===== src/rtl/ctrl_pkg.sv =====
// Shared encodings for the RV32I controller: opcodes, funct fields and datapath select codes.
package ctrl_pkg;

    localparam logic [4:0] OP_LOAD   = 5'b00000;
    localparam logic [4:0] OP_OP_IMM = 5'b00100;
    localparam logic [4:0] OP_AUIPC  = 5'b00101;
    localparam logic [4:0] OP_STORE  = 5'b01000;
    localparam logic [4:0] OP_OP     = 5'b01100;
    localparam logic [4:0] OP_LUI    = 5'b01101;
    localparam logic [4:0] OP_BRANCH = 5'b11000;
    localparam logic [4:0] OP_JALR   = 5'b11001;
    localparam logic [4:0] OP_JAL    = 5'b11011;

    localparam logic [2:0] F3_ADD_SUB = 3'b000;
    localparam logic [2:0] F3_SLL     = 3'b001;
    localparam logic [2:0] F3_SLT     = 3'b010;
    localparam logic [2:0] F3_SLTU    = 3'b011;
    localparam logic [2:0] F3_XOR     = 3'b100;
    localparam logic [2:0] F3_SR      = 3'b101;
    localparam logic [2:0] F3_OR      = 3'b110;
    localparam logic [2:0] F3_AND     = 3'b111;
    localparam logic [2:0] F3_WORD    = 3'b010;

    // func7 value that selects SUB / SRA variants
    localparam logic [6:0] F7_ALT = 7'b0100000;

    localparam logic [3:0] ALU_ADD  = 4'b0000;
    localparam logic [3:0] ALU_SUB  = 4'b0001;
    localparam logic [3:0] ALU_XOR  = 4'b0010;
    localparam logic [3:0] ALU_OR   = 4'b0011;
    localparam logic [3:0] ALU_AND  = 4'b0100;
    localparam logic [3:0] ALU_SLL  = 4'b0101;
    localparam logic [3:0] ALU_SRL  = 4'b0110;
    localparam logic [3:0] ALU_SRA  = 4'b0111;
    localparam logic [3:0] ALU_SLT  = 4'b1000;
    localparam logic [3:0] ALU_SLTU = 4'b1001;

    localparam logic [2:0] IMM_NONE = 3'b000;
    localparam logic [2:0] IMM_U    = 3'b001;
    localparam logic [2:0] IMM_J    = 3'b010;
    localparam logic [2:0] IMM_S    = 3'b011;
    localparam logic [2:0] IMM_I    = 3'b100;
    localparam logic [2:0] IMM_B    = 3'b101;

    localparam logic [1:0] RD_ALU = 2'b00;
    localparam logic [1:0] RD_MEM = 2'b01;
    localparam logic [1:0] RD_PC4 = 2'b10;
    localparam logic [1:0] RD_IMM = 2'b11;

    localparam logic [1:0] PC_PLUS4  = 2'b00;
    localparam logic [1:0] PC_TARGET = 2'b01;
    localparam logic [1:0] PC_HOLD   = 2'b10;

    localparam logic [1:0] INST_PASS = 2'b00;
    localparam logic [1:0] INST_NOP  = 2'b01;
    localparam logic [1:0] INST_HOLD = 2'b10;

    typedef enum logic {
        PH_ADDR = 1'b0,
        PH_WB   = 1'b1
    } load_phase_t;

endpackage


===== src/rtl/ctrl_alu_dec.sv =====
// ALU operation decode from opcode / func3 / func7.
module ctrl_alu_dec
    import ctrl_pkg::*;
(
    input  logic [4:0] opcode,
    input  logic [2:0] func3,
    input  logic [6:0] func7,
    output logic [3:0] alu_op
);

    logic is_arith;
    logic alt;

    assign is_arith = (opcode == OP_OP) || (opcode == OP_OP_IMM);
    assign alt      = (func7 == F7_ALT);

    always_comb begin
        alu_op = ALU_ADD;
        if (is_arith) begin
            case (func3)
                // OP_IMM has no subtract form, so func7 only matters for register OP
                F3_ADD_SUB: alu_op = (opcode == OP_OP && alt) ? ALU_SUB : ALU_ADD;
                F3_SLL:     alu_op = ALU_SLL;
                F3_SLT:     alu_op = ALU_SLT;
                F3_SLTU:    alu_op = ALU_SLTU;
                F3_XOR:     alu_op = ALU_XOR;
                F3_SR:      alu_op = alt ? ALU_SRA : ALU_SRL;
                F3_OR:      alu_op = ALU_OR;
                F3_AND:     alu_op = ALU_AND;
                default:    alu_op = ALU_ADD;
            endcase
        end
    end

endmodule


===== src/rtl/ctrl_unit.sv =====
// Main RV32I decoder/controller; combinational apart from the two-cycle LOAD phase bit.
module ctrl_unit
    import ctrl_pkg::*;
(
    input  logic       clk,
    input  logic       rst,
    input  logic [4:0] opcode,
    input  logic [2:0] func3,
    input  logic [6:0] func7,
    input  logic       b,
    output logic [2:0] imm_type,
    output logic [1:0] inst_sel,
    output logic       reg_wr,
    output logic [3:0] alu_op,
    output logic [2:0] cmp_op,
    output logic [1:0] pc_sel,
    output logic       mem_sel,
    output logic [1:0] rd_sel,
    output logic       alu1_sel,
    output logic       alu2_sel,
    output logic [2:0] sel_type,
    output logic       we
);

    load_phase_t phase_reg;
    load_phase_t phase_next;

    always_ff @(posedge clk) begin
        if (rst) begin
            phase_reg <= PH_ADDR;
        end else begin
            phase_reg <= phase_next;
        end
    end

    // Back-to-back LOADs keep alternating address / write-back cycles
    always_comb begin
        phase_next = PH_ADDR;
        if (opcode == OP_LOAD) begin
            phase_next = (phase_reg == PH_ADDR) ? PH_WB : PH_ADDR;
        end
    end

    ctrl_alu_dec u_alu_dec (
        .opcode (opcode),
        .func3  (func3),
        .func7  (func7),
        .alu_op (alu_op)
    );

    always_comb begin
        imm_type = IMM_NONE;
        inst_sel = INST_PASS;
        reg_wr   = 1'b0;
        cmp_op   = 3'b000;
        pc_sel   = PC_PLUS4;
        mem_sel  = 1'b0;
        rd_sel   = RD_ALU;
        alu1_sel = 1'b0;
        alu2_sel = 1'b1;
        sel_type = F3_WORD;
        we       = 1'b0;

        case (opcode)
            OP_LOAD: begin
                imm_type = IMM_I;
                sel_type = func3;
                rd_sel   = RD_MEM;
                if (phase_reg == PH_ADDR) begin
                    mem_sel  = 1'b1;
                    pc_sel   = PC_HOLD;
                    inst_sel = INST_HOLD;
                end else begin
                    reg_wr = 1'b1;
                end
            end
            OP_OP_IMM: begin
                imm_type = IMM_I;
                reg_wr   = 1'b1;
            end
            OP_AUIPC: begin
                imm_type = IMM_U;
                alu1_sel = 1'b1;
                reg_wr   = 1'b1;
            end
            OP_STORE: begin
                imm_type = IMM_S;
                sel_type = func3;
                we       = 1'b1;
                mem_sel  = 1'b1;
            end
            OP_OP: begin
                alu2_sel = 1'b0;
                reg_wr   = 1'b1;
            end
            OP_LUI: begin
                imm_type = IMM_U;
                rd_sel   = RD_IMM;
                reg_wr   = 1'b1;
            end
            OP_BRANCH: begin
                imm_type = IMM_B;
                alu1_sel = 1'b1;
                cmp_op   = func3;
                if (b) begin
                    pc_sel   = PC_TARGET;
                    inst_sel = INST_NOP;
                end
            end
            OP_JALR: begin
                imm_type = IMM_I;
                rd_sel   = RD_PC4;
                reg_wr   = 1'b1;
                pc_sel   = PC_TARGET;
                inst_sel = INST_NOP;
            end
            OP_JAL: begin
                imm_type = IMM_J;
                alu1_sel = 1'b1;
                rd_sel   = RD_PC4;
                reg_wr   = 1'b1;
                pc_sel   = PC_TARGET;
                inst_sel = INST_NOP;
            end
            default: begin
            end
        endcase

        // Reset squashes every side effect and keeps the pipeline fed with NOPs
        if (rst) begin
            reg_wr   = 1'b0;
            we       = 1'b0;
            pc_sel   = PC_PLUS4;
            inst_sel = INST_NOP;
            mem_sel  = 1'b0;
        end
    end

endmodule


===== config.mk =====
export PLATFORM = ihp-sg13g2
export DESIGN_NAME = ctrl_unit
export DESIGN_NICKNAME = d
export VERILOG_FILES = /design/src/rtl/ctrl_pkg.sv /design/src/rtl/ctrl_alu_dec.sv /design/src/rtl/ctrl_unit.sv
export SDC_FILE = /design/constraint.sdc
export NUM_CORES = 1
export LEC_CHECK = 0
export ABC_CLOCK_PERIOD_IN_PS = 800
export BUFFER_PORTS_ARGS = -buffer_cell sg13g2_buf_2
export CAP_MARGIN = 30
export CORE_AREA = 20 20 83 86
export DETAILED_ROUTE_END_ITERATION = 8
export DIE_AREA = 0 0 103 106
export PLACE_DENSITY_LB_ADDON = 0.3
export SLEW_MARGIN = 40
export SYNTH_ARGS = -nofsm -noshare
export SYNTH_HDL_FRONTEND = slang
export SYNTH_SLANG_ARGS = --single-unit

===== constraint.sdc =====
create_clock -name clk -period 0.8 [get_ports clk]
set_input_delay 0.04 -clock clk [delete_from_list [all_inputs] [get_ports clk]]
set_output_delay 0.04 -clock clk [all_outputs]
set_load 0.01 [all_outputs]

==> results of run 1 <==
-- logic make-up (layout without fill, tap and decap cells) --
logic type             Yosys count  count (layout)  synth area share, %
DFF                              1               1                 6.48
and+or+nand+nor                 43              43                 54.2
buffers and inverters           11              55                 15.8
other                            1               1                0.959
muxes                            2               2                 4.80
AOI/OAI and AO/OA               13              13                 17.7
-- final cells by class --
cell class	count	area, um2
Fill cell	289	2670
Multi-Input combinational cell	58	581
Timing Repair Buffer	48	425
Sequential cell	1	49.0
Inverter	7	43.5
Tie cell	1	7.26
-- critical path, cell delays in order --
cell and delay [ps]:
buf_2 100, inv_4 40, nor2_1 130, and2_1 150, and3_1 130, buf_2 90
-- worst max path at each step --
| stage | slack (ps) | from | to |
|---|---|---|---|
| 6_report | 70 | opcode[2] | alu_op[1] |
| 3_5_place_dp | 70 | opcode[2] | alu_op[2] |
| 4_1_cts | 70 | opcode[2] | alu_op[2] |
| 5_1_grt | 6 | opcode[2] | alu_op[1] |
| 3_3_place_gp | 80 | opcode[2] | alu_op[2] |
| 2_1_floorplan | 110 | opcode[1] | pc_sel[1] |
-- per-stage QoR --
stage          std cells  power (uW)
6_report             115         211
5_1_grt              115         227
4_1_cts              115         213
3_5_place_dp         115         213
3_3_place_gp         115         211
2_1_floorplan         71         146
-- layer usage --
metal | track usage, % | vias to the layer above
Metal1 | - | 329
Metal2 | 6.76 | 270
Metal3 | 5.92 | 0
Metal4 | 0 | 0
Metal5 | 0 | -
-- power groups by stage --
| stage | combinational (uW) | sequential [uW] | clock [uW] |
|---|---|---|---|
| floorplan | 76.7 | 69.3 | 0 |
| global placement | 141 | 69.3 | 0 |
| detailed placement | 143 | 69.3 | 0 |
| CTS | 144 | 69.3 | 0 |
| global route | 158 | 69.3 | 0 |
-- cell usage in the layout (no fill, tap or decap), types with 2 or more instances in the layout --
cell type,instances
buf_2,42
nor2_1,8
and2_1,8
nand2_1,7
inv_1,6
a21oi_1,6
buf_1,6
and3_1,4
nand3_1,4
o21ai_1,3
nor3_1,3
nand2b_1,2
mux2_1,2
nor4_1,2
nor3_2,2
==> out/results.ini, run 1 <==
[timing]
worstMarginPinSlew_ps=184
clock.fmax_ghz=1.37
min_period_ps=733
timing.final.ws_setup_ps=67.5
drv_fanout=0
finalSetupViolations=0
setup_tns_ps=0
slew_violations=0
slew_headroom_pct=92.6
period_share_pct=91.6
rsz0062_at_grt=no
hold_violations=0
hold_slack_ps=229
fin_skew_ps=0

[drt]
drc=0
wl_metal2_um=1200
via_per_inst=5.21
via_count=599
wl_per_cell_um=22.7
dr.first_iter.drc_count=27
wirelength_um=2620
top_layer=Metal3
drtAntennaViolNets=0
wl_metal4_um=0
dr_wl_metal3_um=1410
first_pass_iters=3

[placement]
io_buffers=41
globalplace.congestion=0.580
hpwl_um=2400
preCtsSetupSlack_ps=72.0
postPlaceCellArea_mm2=0.00110

[grt]
grt_max_degree=9
grt_pass1_wl_um=4010
track_usage_pct=3.15
antenna_found_initial=0
overflow=0
grt_pass1_vias=666

[min_path]
holdPathStages=2
hold_end=phase_reg$_SDFF_PP0_
worstHoldStart=opcode[3]
hp-class=primary input to register

[floorplanning]
fp.dieW_um=103
fp.dieH_um=106
core-area_mm2=0.00377
start_util_pct=20.0
fp.dieArea_mm2=0.0109
ios=42
rows=16
n_tap_cell=0

[setup_path]
worstSetupEndpointType=output port
r2r_setup_slack_ps=380
worst-setup-path-type=primary input to output port
start_kind=primary input
crit_fanout=6
r2r_cells=1
cp.arrival_ps=690
critical_path_required_ps=760
r2r-start=phase_reg$_SDFF_PP0_
reg2reg_to=phase_reg$_SDFF_PP0_

[logic_synthesis]
synth_top_area_cell=and2_1
synth_cell_types=27
yosys-top-cells-area=and2_1 9.6%, nor2_1 7.7%, a21oi_1 7.2%
synth.avg_cell_area_um2=10.7
ys_ff_latch=1
synth_fp_nets=89
syn_area_um2=757
synth_warnings=1
postSynthCellCount=71
yosysTopAreaCellShare_pct=9.59
ys_seq_area_share_pct=6.48
ys.flop_type=dfrbpq_1
synth_common_cells=8 x and2_1, 8 x nor2_1, 7 x nand2_1

[clock_tree]
post-cts-setup-buffers=0
post_cts_resized=0
worstSkewPairLatency_ps=0
hold_buffers=0
cts.clk_slew.worst_paths_ps=0

[power_and_ir_drop]
p_comb_uw=142
leakagePower_uw=0.168
swShare_pct=36.1
power-per-cell-area_mw_per_mm2=191
seq_power_share_pct=32.8
powerSeq_uw=69.3
power_switching_uw=76.3
power.group.top=combinational logic
combPwrFrac_pct=67.1
internal-power_uw=135
ir_worst_vdd_mv=1.43

[cells_and_area]
final_core_util_pct=29.3
drive_gt1_share_pct=41.7
largest_reg_flops=1
fin_area_mm2=0.00110
diodes=0
final_nets=135
syn2layout_area_growth_pct=46.0

[flow_run]
maxCapViolations=0

[outcome]
status=finished, final reports clean

(Power assumes the default switching activity.)
==> run 2: changes to the inputs <==
--- a/config.mk
+++ b/config.mk
@@ -12,6 +12,7 @@
 export DETAILED_ROUTE_END_ITERATION = 8
 export DIE_AREA = 0 0 103 106
 export PLACE_DENSITY_LB_ADDON = 0.3
+export REMOVE_ABC_BUFFERS = 1
 export SLEW_MARGIN = 40
 export SYNTH_ARGS = -nofsm -noshare
 export SYNTH_HDL_FRONTEND = slang
==> run 2 against run 1 <==
First-iteration DRC count increased by 81%. Via count unchanged. Core utilization increased by 0.43 points. Final cell count unchanged. Die area unchanged. Sequential power about the same. Sequential share of layout area decreased by 0.065 points. Clock skew unchanged. Critical path depth unchanged. Global-route usage increased by 0.28 points. Register-to-register slack about the same. Critical path type unchanged.
==> out/results.ini, run 2 (synthesized netlist as in run 1, its figures left out) <==
[cells_and_area]
final_nets=135  ; unchanged
largest_reg_flops=1  ; unchanged
final_cell_mix=41 x buf_2, 8 x nor2_1, 8 x and2_1, 7 x nand2_1
drive_gt1_share_pct=42.6  ; +0.87 points
layout_commonest_cell=buf_2
final_core_util_pct=29.7  ; +0.43 points
diodes=0  ; unchanged
syn2layout_area_growth_pct=48.2
finalNonFillerCells=115  ; unchanged

[timing]
fin_skew_ps=0  ; unchanged
hold_slack_ps=260  ; +30.5 ps
slew_headroom_pct=92.6  ; about the same
finalSetupViolations=0  ; unchanged
slew_violations=0  ; unchanged
setup_tns_ps=0  ; unchanged
drv_fanout=0  ; unchanged
clock.fmax_ghz=1.38  ; +1.3%
rsz0062_at_grt=no
min_period_ps=723  ; -9.49 ps
worstMarginPinSlew_ps=184  ; +0.155 ps
period_share_pct=90.4  ; -1.2 points
timing.final.ws_setup_ps=77.0  ; +9.49 ps
hold_violations=0  ; unchanged

[setup_path]
worst-setup-path-type=primary input to output port
r2r_cells=1  ; unchanged
worstSetupEndpointType=output port
crit_slowest_cell=and2_1
critical_path_required_ps=760  ; about the same
path_common_cell=buf_2
start_kind=primary input
crit_fanout=6  ; unchanged
critPathBufInv=3  ; unchanged
cp.arrival_ps=680  ; about the same
cp.depth=6  ; unchanged
critical-path-top-delay-family=simple AND/OR/NAND/NOR gates
crit_path_max_incr_delay_ps=150  ; about the same
crit_chain=buf_2 -> inv_4 -> nor2_1 -> and2_1 -> and3_1 -> buf_2

[drt]
wl_per_cell_um=23.7  ; +4.3%
wirelength_um=2730  ; +4.3%
via_count=599  ; unchanged
via_per_inst=5.21  ; unchanged
drc=0  ; unchanged
first_pass_iters=2  ; -1
wl_metal4_um=0  ; unchanged
drtAntennaViolNets=0  ; unchanged
wl_metal2_um=1150  ; -4.2%
dr_wl_metal3_um=1570  ; +12%
dr.first_iter.drc_count=49  ; +81%

[grt]
antenna_found_initial=0  ; unchanged
track_usage_pct=3.43  ; +0.28 points
grt_pass1_wl_um=4350  ; +8.4%
grt_max_degree=9  ; unchanged
grt_pass1_vias=676  ; +1.5%
overflow=0  ; unchanged

[placement]
globalplace.congestion=0.586  ; +1.0%
hpwl_um=2450  ; +2.3%
io_buffers=41  ; unchanged
place_inst=115  ; unchanged
preCtsSetupSlack_ps=71.2  ; -0.791 ps

[floorplanning]
fp.dieH_um=106  ; unchanged
core-area_mm2=0.00377  ; unchanged
rows=16  ; unchanged
n_tap_cell=0  ; unchanged
fp.dieArea_mm2=0.0109  ; unchanged
ios=42  ; unchanged
fp.dieW_um=103  ; unchanged
start_util_pct=20.0  ; unchanged

[power_and_ir_drop]
power.group.top=combinational logic
power_switching_uw=78.5  ; +3.0%
powerSeq_uw=69.3  ; about the same
p_comb_uw=147  ; +4%
ir_worst_vdd_mv=0.684  ; -52%
combPwrFrac_pct=68.0  ; +0.9 points
internal-power_uw=138  ; +2.6%
leakagePower_uw=0.167  ; -0.13%
power-per-cell-area_mw_per_mm2=193  ; +1.2%
swShare_pct=36.2  ; +0.099 points
seq_power_share_pct=32.0  ; -0.8 points

[min_path]
hp-class=primary input to output port
holdPathStages=3  ; +1

[outcome]
status=finished, final reports clean

[clock_tree]
worstSkewPairLatency_ps=0  ; unchanged
post-cts-setup-buffers=0  ; unchanged

[flow_run]
maxCapViolations=0  ; unchanged

==> run 2: cell count changes in the layout (fill, tap and decap cells not counted) <==
cell and delta:
buf_8 +1, inv_1 -1, inv_2 +1, buf_2 -1
==> run 2: layer usage <==
layer	vias to the layer above	GRT usage, %
Metal1	328	-
Metal2	269	7.26
Metal3	2	6.52
Metal4	0	0
Metal5	-	0
==> run 2: repair_timing <==
item | CTS | global route
gates resized for setup | 0 | 1
setup endpoints to repair | 0 | 1
hold buffers | 0 | 0
==> run 2: layout make-up <==
type	instances	area, um2
Fill cell	287	2650
Inverter	7	45.4
Multi-Input combinational cell	58	581
Sequential cell	1	49.0
Tie cell	1	7.26
Timing Repair Buffer	48	439
==> run 2: stage by stage <==
stage | total power (uW) | area (um2)
floorplan | 125 | 680
global placement | 215 | 1120
detailed placement | 217 | 1120
CTS | 218 | 1120
global route | 235 | 1120
finish | 217 | 1120
==> run 2: path summary, 6_finish.rpt <==
check	start	to	slack (ps)
setup / recovery	opcode[2]	alu_op[2]	80
hold / removal	rst	reg_wr	260
setup reg to reg	phase_reg$_SDFF_PP0_	phase_reg$_SDFF_PP0_	380
hold reg to reg	phase_reg$_SDFF_PP0_	phase_reg$_SDFF_PP0_	310
==> run 2: power by group through the flow <==
stage                     Combinational (uW)  Clock, uW  Sequential [uW]
after floorplan                         55.4          0             69.3
after global placement                   146          0             69.3
after CTS                                148          0             69.3
after detailed placement                 148          0             69.3
after global routing                     165          0             69.4
==> run 3: changes to the inputs <==
--- a/config.mk
+++ b/config.mk
@@ -12,6 +12,7 @@
 export DETAILED_ROUTE_END_ITERATION = 8
 export DIE_AREA = 0 0 103 106
 export PLACE_DENSITY_LB_ADDON = 0.3
+export RECOVER_POWER = 50
 export REMOVE_ABC_BUFFERS = 1
 export SLEW_MARGIN = 40
 export SYNTH_ARGS = -nofsm -noshare
==> run 3 against run 2 <==
Maximum frequency fell by 0.91%. Via count grew 2.2%. Largest cell class unchanged. Final cell count unchanged. Critical endpoint unchanged. Worst setup slack worse by 6.7 ps. First-iteration DRC count is 6.1% higher.
==> out/results.ini, run 3 (synthesized netlist as in run 1, its figures left out) <==
[drt]
drc=0  ; unchanged
dr_wl_metal3_um=1600  ; +1.7%
wl_per_cell_um=23.7  ; about the same
wl_metal4_um=0  ; unchanged
first_pass_iters=3  ; +1
via_count=612  ; +2.2%
dr.first_iter.drc_count=52  ; +6.1%
wl_metal2_um=1130  ; -2.1%
wirelength_um=2730  ; about the same
drtAntennaViolNets=0  ; unchanged
via_per_inst=5.32  ; +2.2%

[timing]
period_share_pct=91.2  ; +0.83 points
hold_violations=0  ; unchanged
timing.final.ws_setup_ps=70.3  ; -6.66 ps
slew_violations=0  ; unchanged
slew_headroom_pct=92.9  ; +0.21 points
rsz0062_at_grt=no
fin_skew_ps=0  ; unchanged
setup_tns_ps=0  ; unchanged
clock.fmax_ghz=1.37  ; -0.91%
worstMarginPinSlew_ps=179  ; -5.19 ps
drv_fanout=0  ; unchanged
finalSetupViolations=0  ; unchanged
min_period_ps=730  ; +6.66 ps

[placement]
io_buffers=41  ; unchanged
globalplace.congestion=0.586  ; unchanged
preCtsSetupSlack_ps=71.2  ; unchanged
hpwl_um=2450  ; unchanged
place_inst=115  ; unchanged

[power_and_ir_drop]
power-per-cell-area_mw_per_mm2=194  ; about the same
power_switching_uw=78.5  ; about the same
internal-power_uw=136  ; -1.8%
p_comb_uw=145  ; about the same
swShare_pct=36.6  ; +0.41 points
seq_power_share_pct=32.4  ; +0.4 points
power.group.top=combinational logic
powerSeq_uw=69.3  ; about the same
leakagePower_uw=0.167  ; -0.13%
combPwrFrac_pct=67.6  ; -0.4 points
ir_worst_vdd_mv=0.583  ; -15%

[floorplanning]
n_tap_cell=0  ; unchanged
fp.dieArea_mm2=0.0109  ; unchanged
rows=16  ; unchanged
ios=42  ; unchanged
fp.dieH_um=106  ; unchanged
start_util_pct=20.0  ; unchanged
core-area_mm2=0.00377  ; unchanged
fp.dieW_um=103  ; unchanged

[setup_path]
crit_chain=buf_2 -> inv_4 -> nor2_1 -> and2_1 -> and3_1 -> buf_2
worstSetupEndpointType=output port
startpoint=opcode[2]
worst-setup-path-type=primary input to output port
crit_slowest_cell=and2_1
cp.arrival_ps=690  ; about the same
r2r-start=phase_reg$_SDFF_PP0_
crit_fanout=6  ; unchanged
start_kind=primary input
critical_path_required_ps=760  ; about the same
crit_path_max_incr_delay_ps=150  ; about the same
path_common_cell=buf_2

[outcome]
status=finished, final reports clean

[grt]
grt_max_degree=9  ; unchanged
grt_pass1_wl_um=4350  ; unchanged
overflow=0  ; unchanged
antenna_found_initial=0  ; unchanged
grt_pass1_vias=676  ; unchanged
track_usage_pct=3.43  ; unchanged

[clock_tree]
hold_buffers=0  ; unchanged
post-cts-setup-buffers=0  ; unchanged
worstSkewPairLatency_ps=0  ; unchanged

[cells_and_area]
layout_commonest_cell=buf_2
drive_gt1_share_pct=35.7  ; -7.0 points
final_nets=135  ; unchanged
diodes=0  ; unchanged
finalNonFillerCells=115  ; unchanged
syn2layout_area_growth_pct=46.3
final_cell_mix=33 x buf_2, 14 x buf_1, 8 x nor2_1, 8 x and2_1, 7 x nand2_1
n_fill_cell=292  ; +1.7%
largest_reg_flops=1  ; unchanged

[flow_run]
maxCapViolations=0  ; unchanged

[min_path]
hp-class=primary input to output port
worstHoldStart=rst

## run 3: cell count changes in the layout (fill, tap and decap cells not counted)
cell / before / now
buf_2: 41 / 33
buf_1: 6 / 14
## run 3: repair_timing
action / CTS / global route
gates resized for setup: 0 / 1
setup endpoints to repair: 0 / 1
hold endpoints to repair: 0 / 0
## run 3: worst paths after layout
path                     endpoint  slack, ps  cells past startpoint
max                     alu_op[2]         70                      6
min                        reg_wr        260                      3
max reg2reg  phase_reg$_SDFF_PP0_        380                      1
min reg2reg  phase_reg$_SDFF_PP0_        310                      1
## run 3: layer usage
metal   GRT usage (%)  share of wire, %
Metal4              0                 0
Metal5              0                 0
Metal3           6.52                59
Metal2           7.26                41
## run 3: metrics by stage
step / utilization (%) / hold slack (ps) / instance area [um2] / total power [uW]
floorplan: - / 96.3 / 680 / 125
global placement: 29.7 / 256 / 1120 / 215
detailed placement: 29.7 / 262 / 1120 / 217
CTS: 29.7 / 262 / 1120 / 218
global route: 29.3 / 281 / 1110 / 232
finish: 29.3 / 260 / 1110 / 214
## run 3: cell type report
cell class	instances	area [um2]	share of cell area, %
multi-input cells	58	581	52.5
inverters	7	45.4	4.10
tie cells	1	7.26	0.656
flip-flops and latches	1	49.0	4.43
repair buffers	48	425	38.4
## run 3: critical path, delay by kind of cell
family / cells / cell delay (ps)
AND/OR/NAND/NOR: 3 / 410
buffers and inverters: 3 / 240
## run 3: power groups by stage
stage | Sequential, uW | Combinational, uW | Clock (uW)
2_1_floorplan | 69.3 | 55.4 | 0
3_3_place_gp | 69.3 | 146 | 0
3_5_place_dp | 69.3 | 148 | 0
4_1_cts | 69.3 | 148 | 0
5_1_grt | 69.4 | 163 | 0
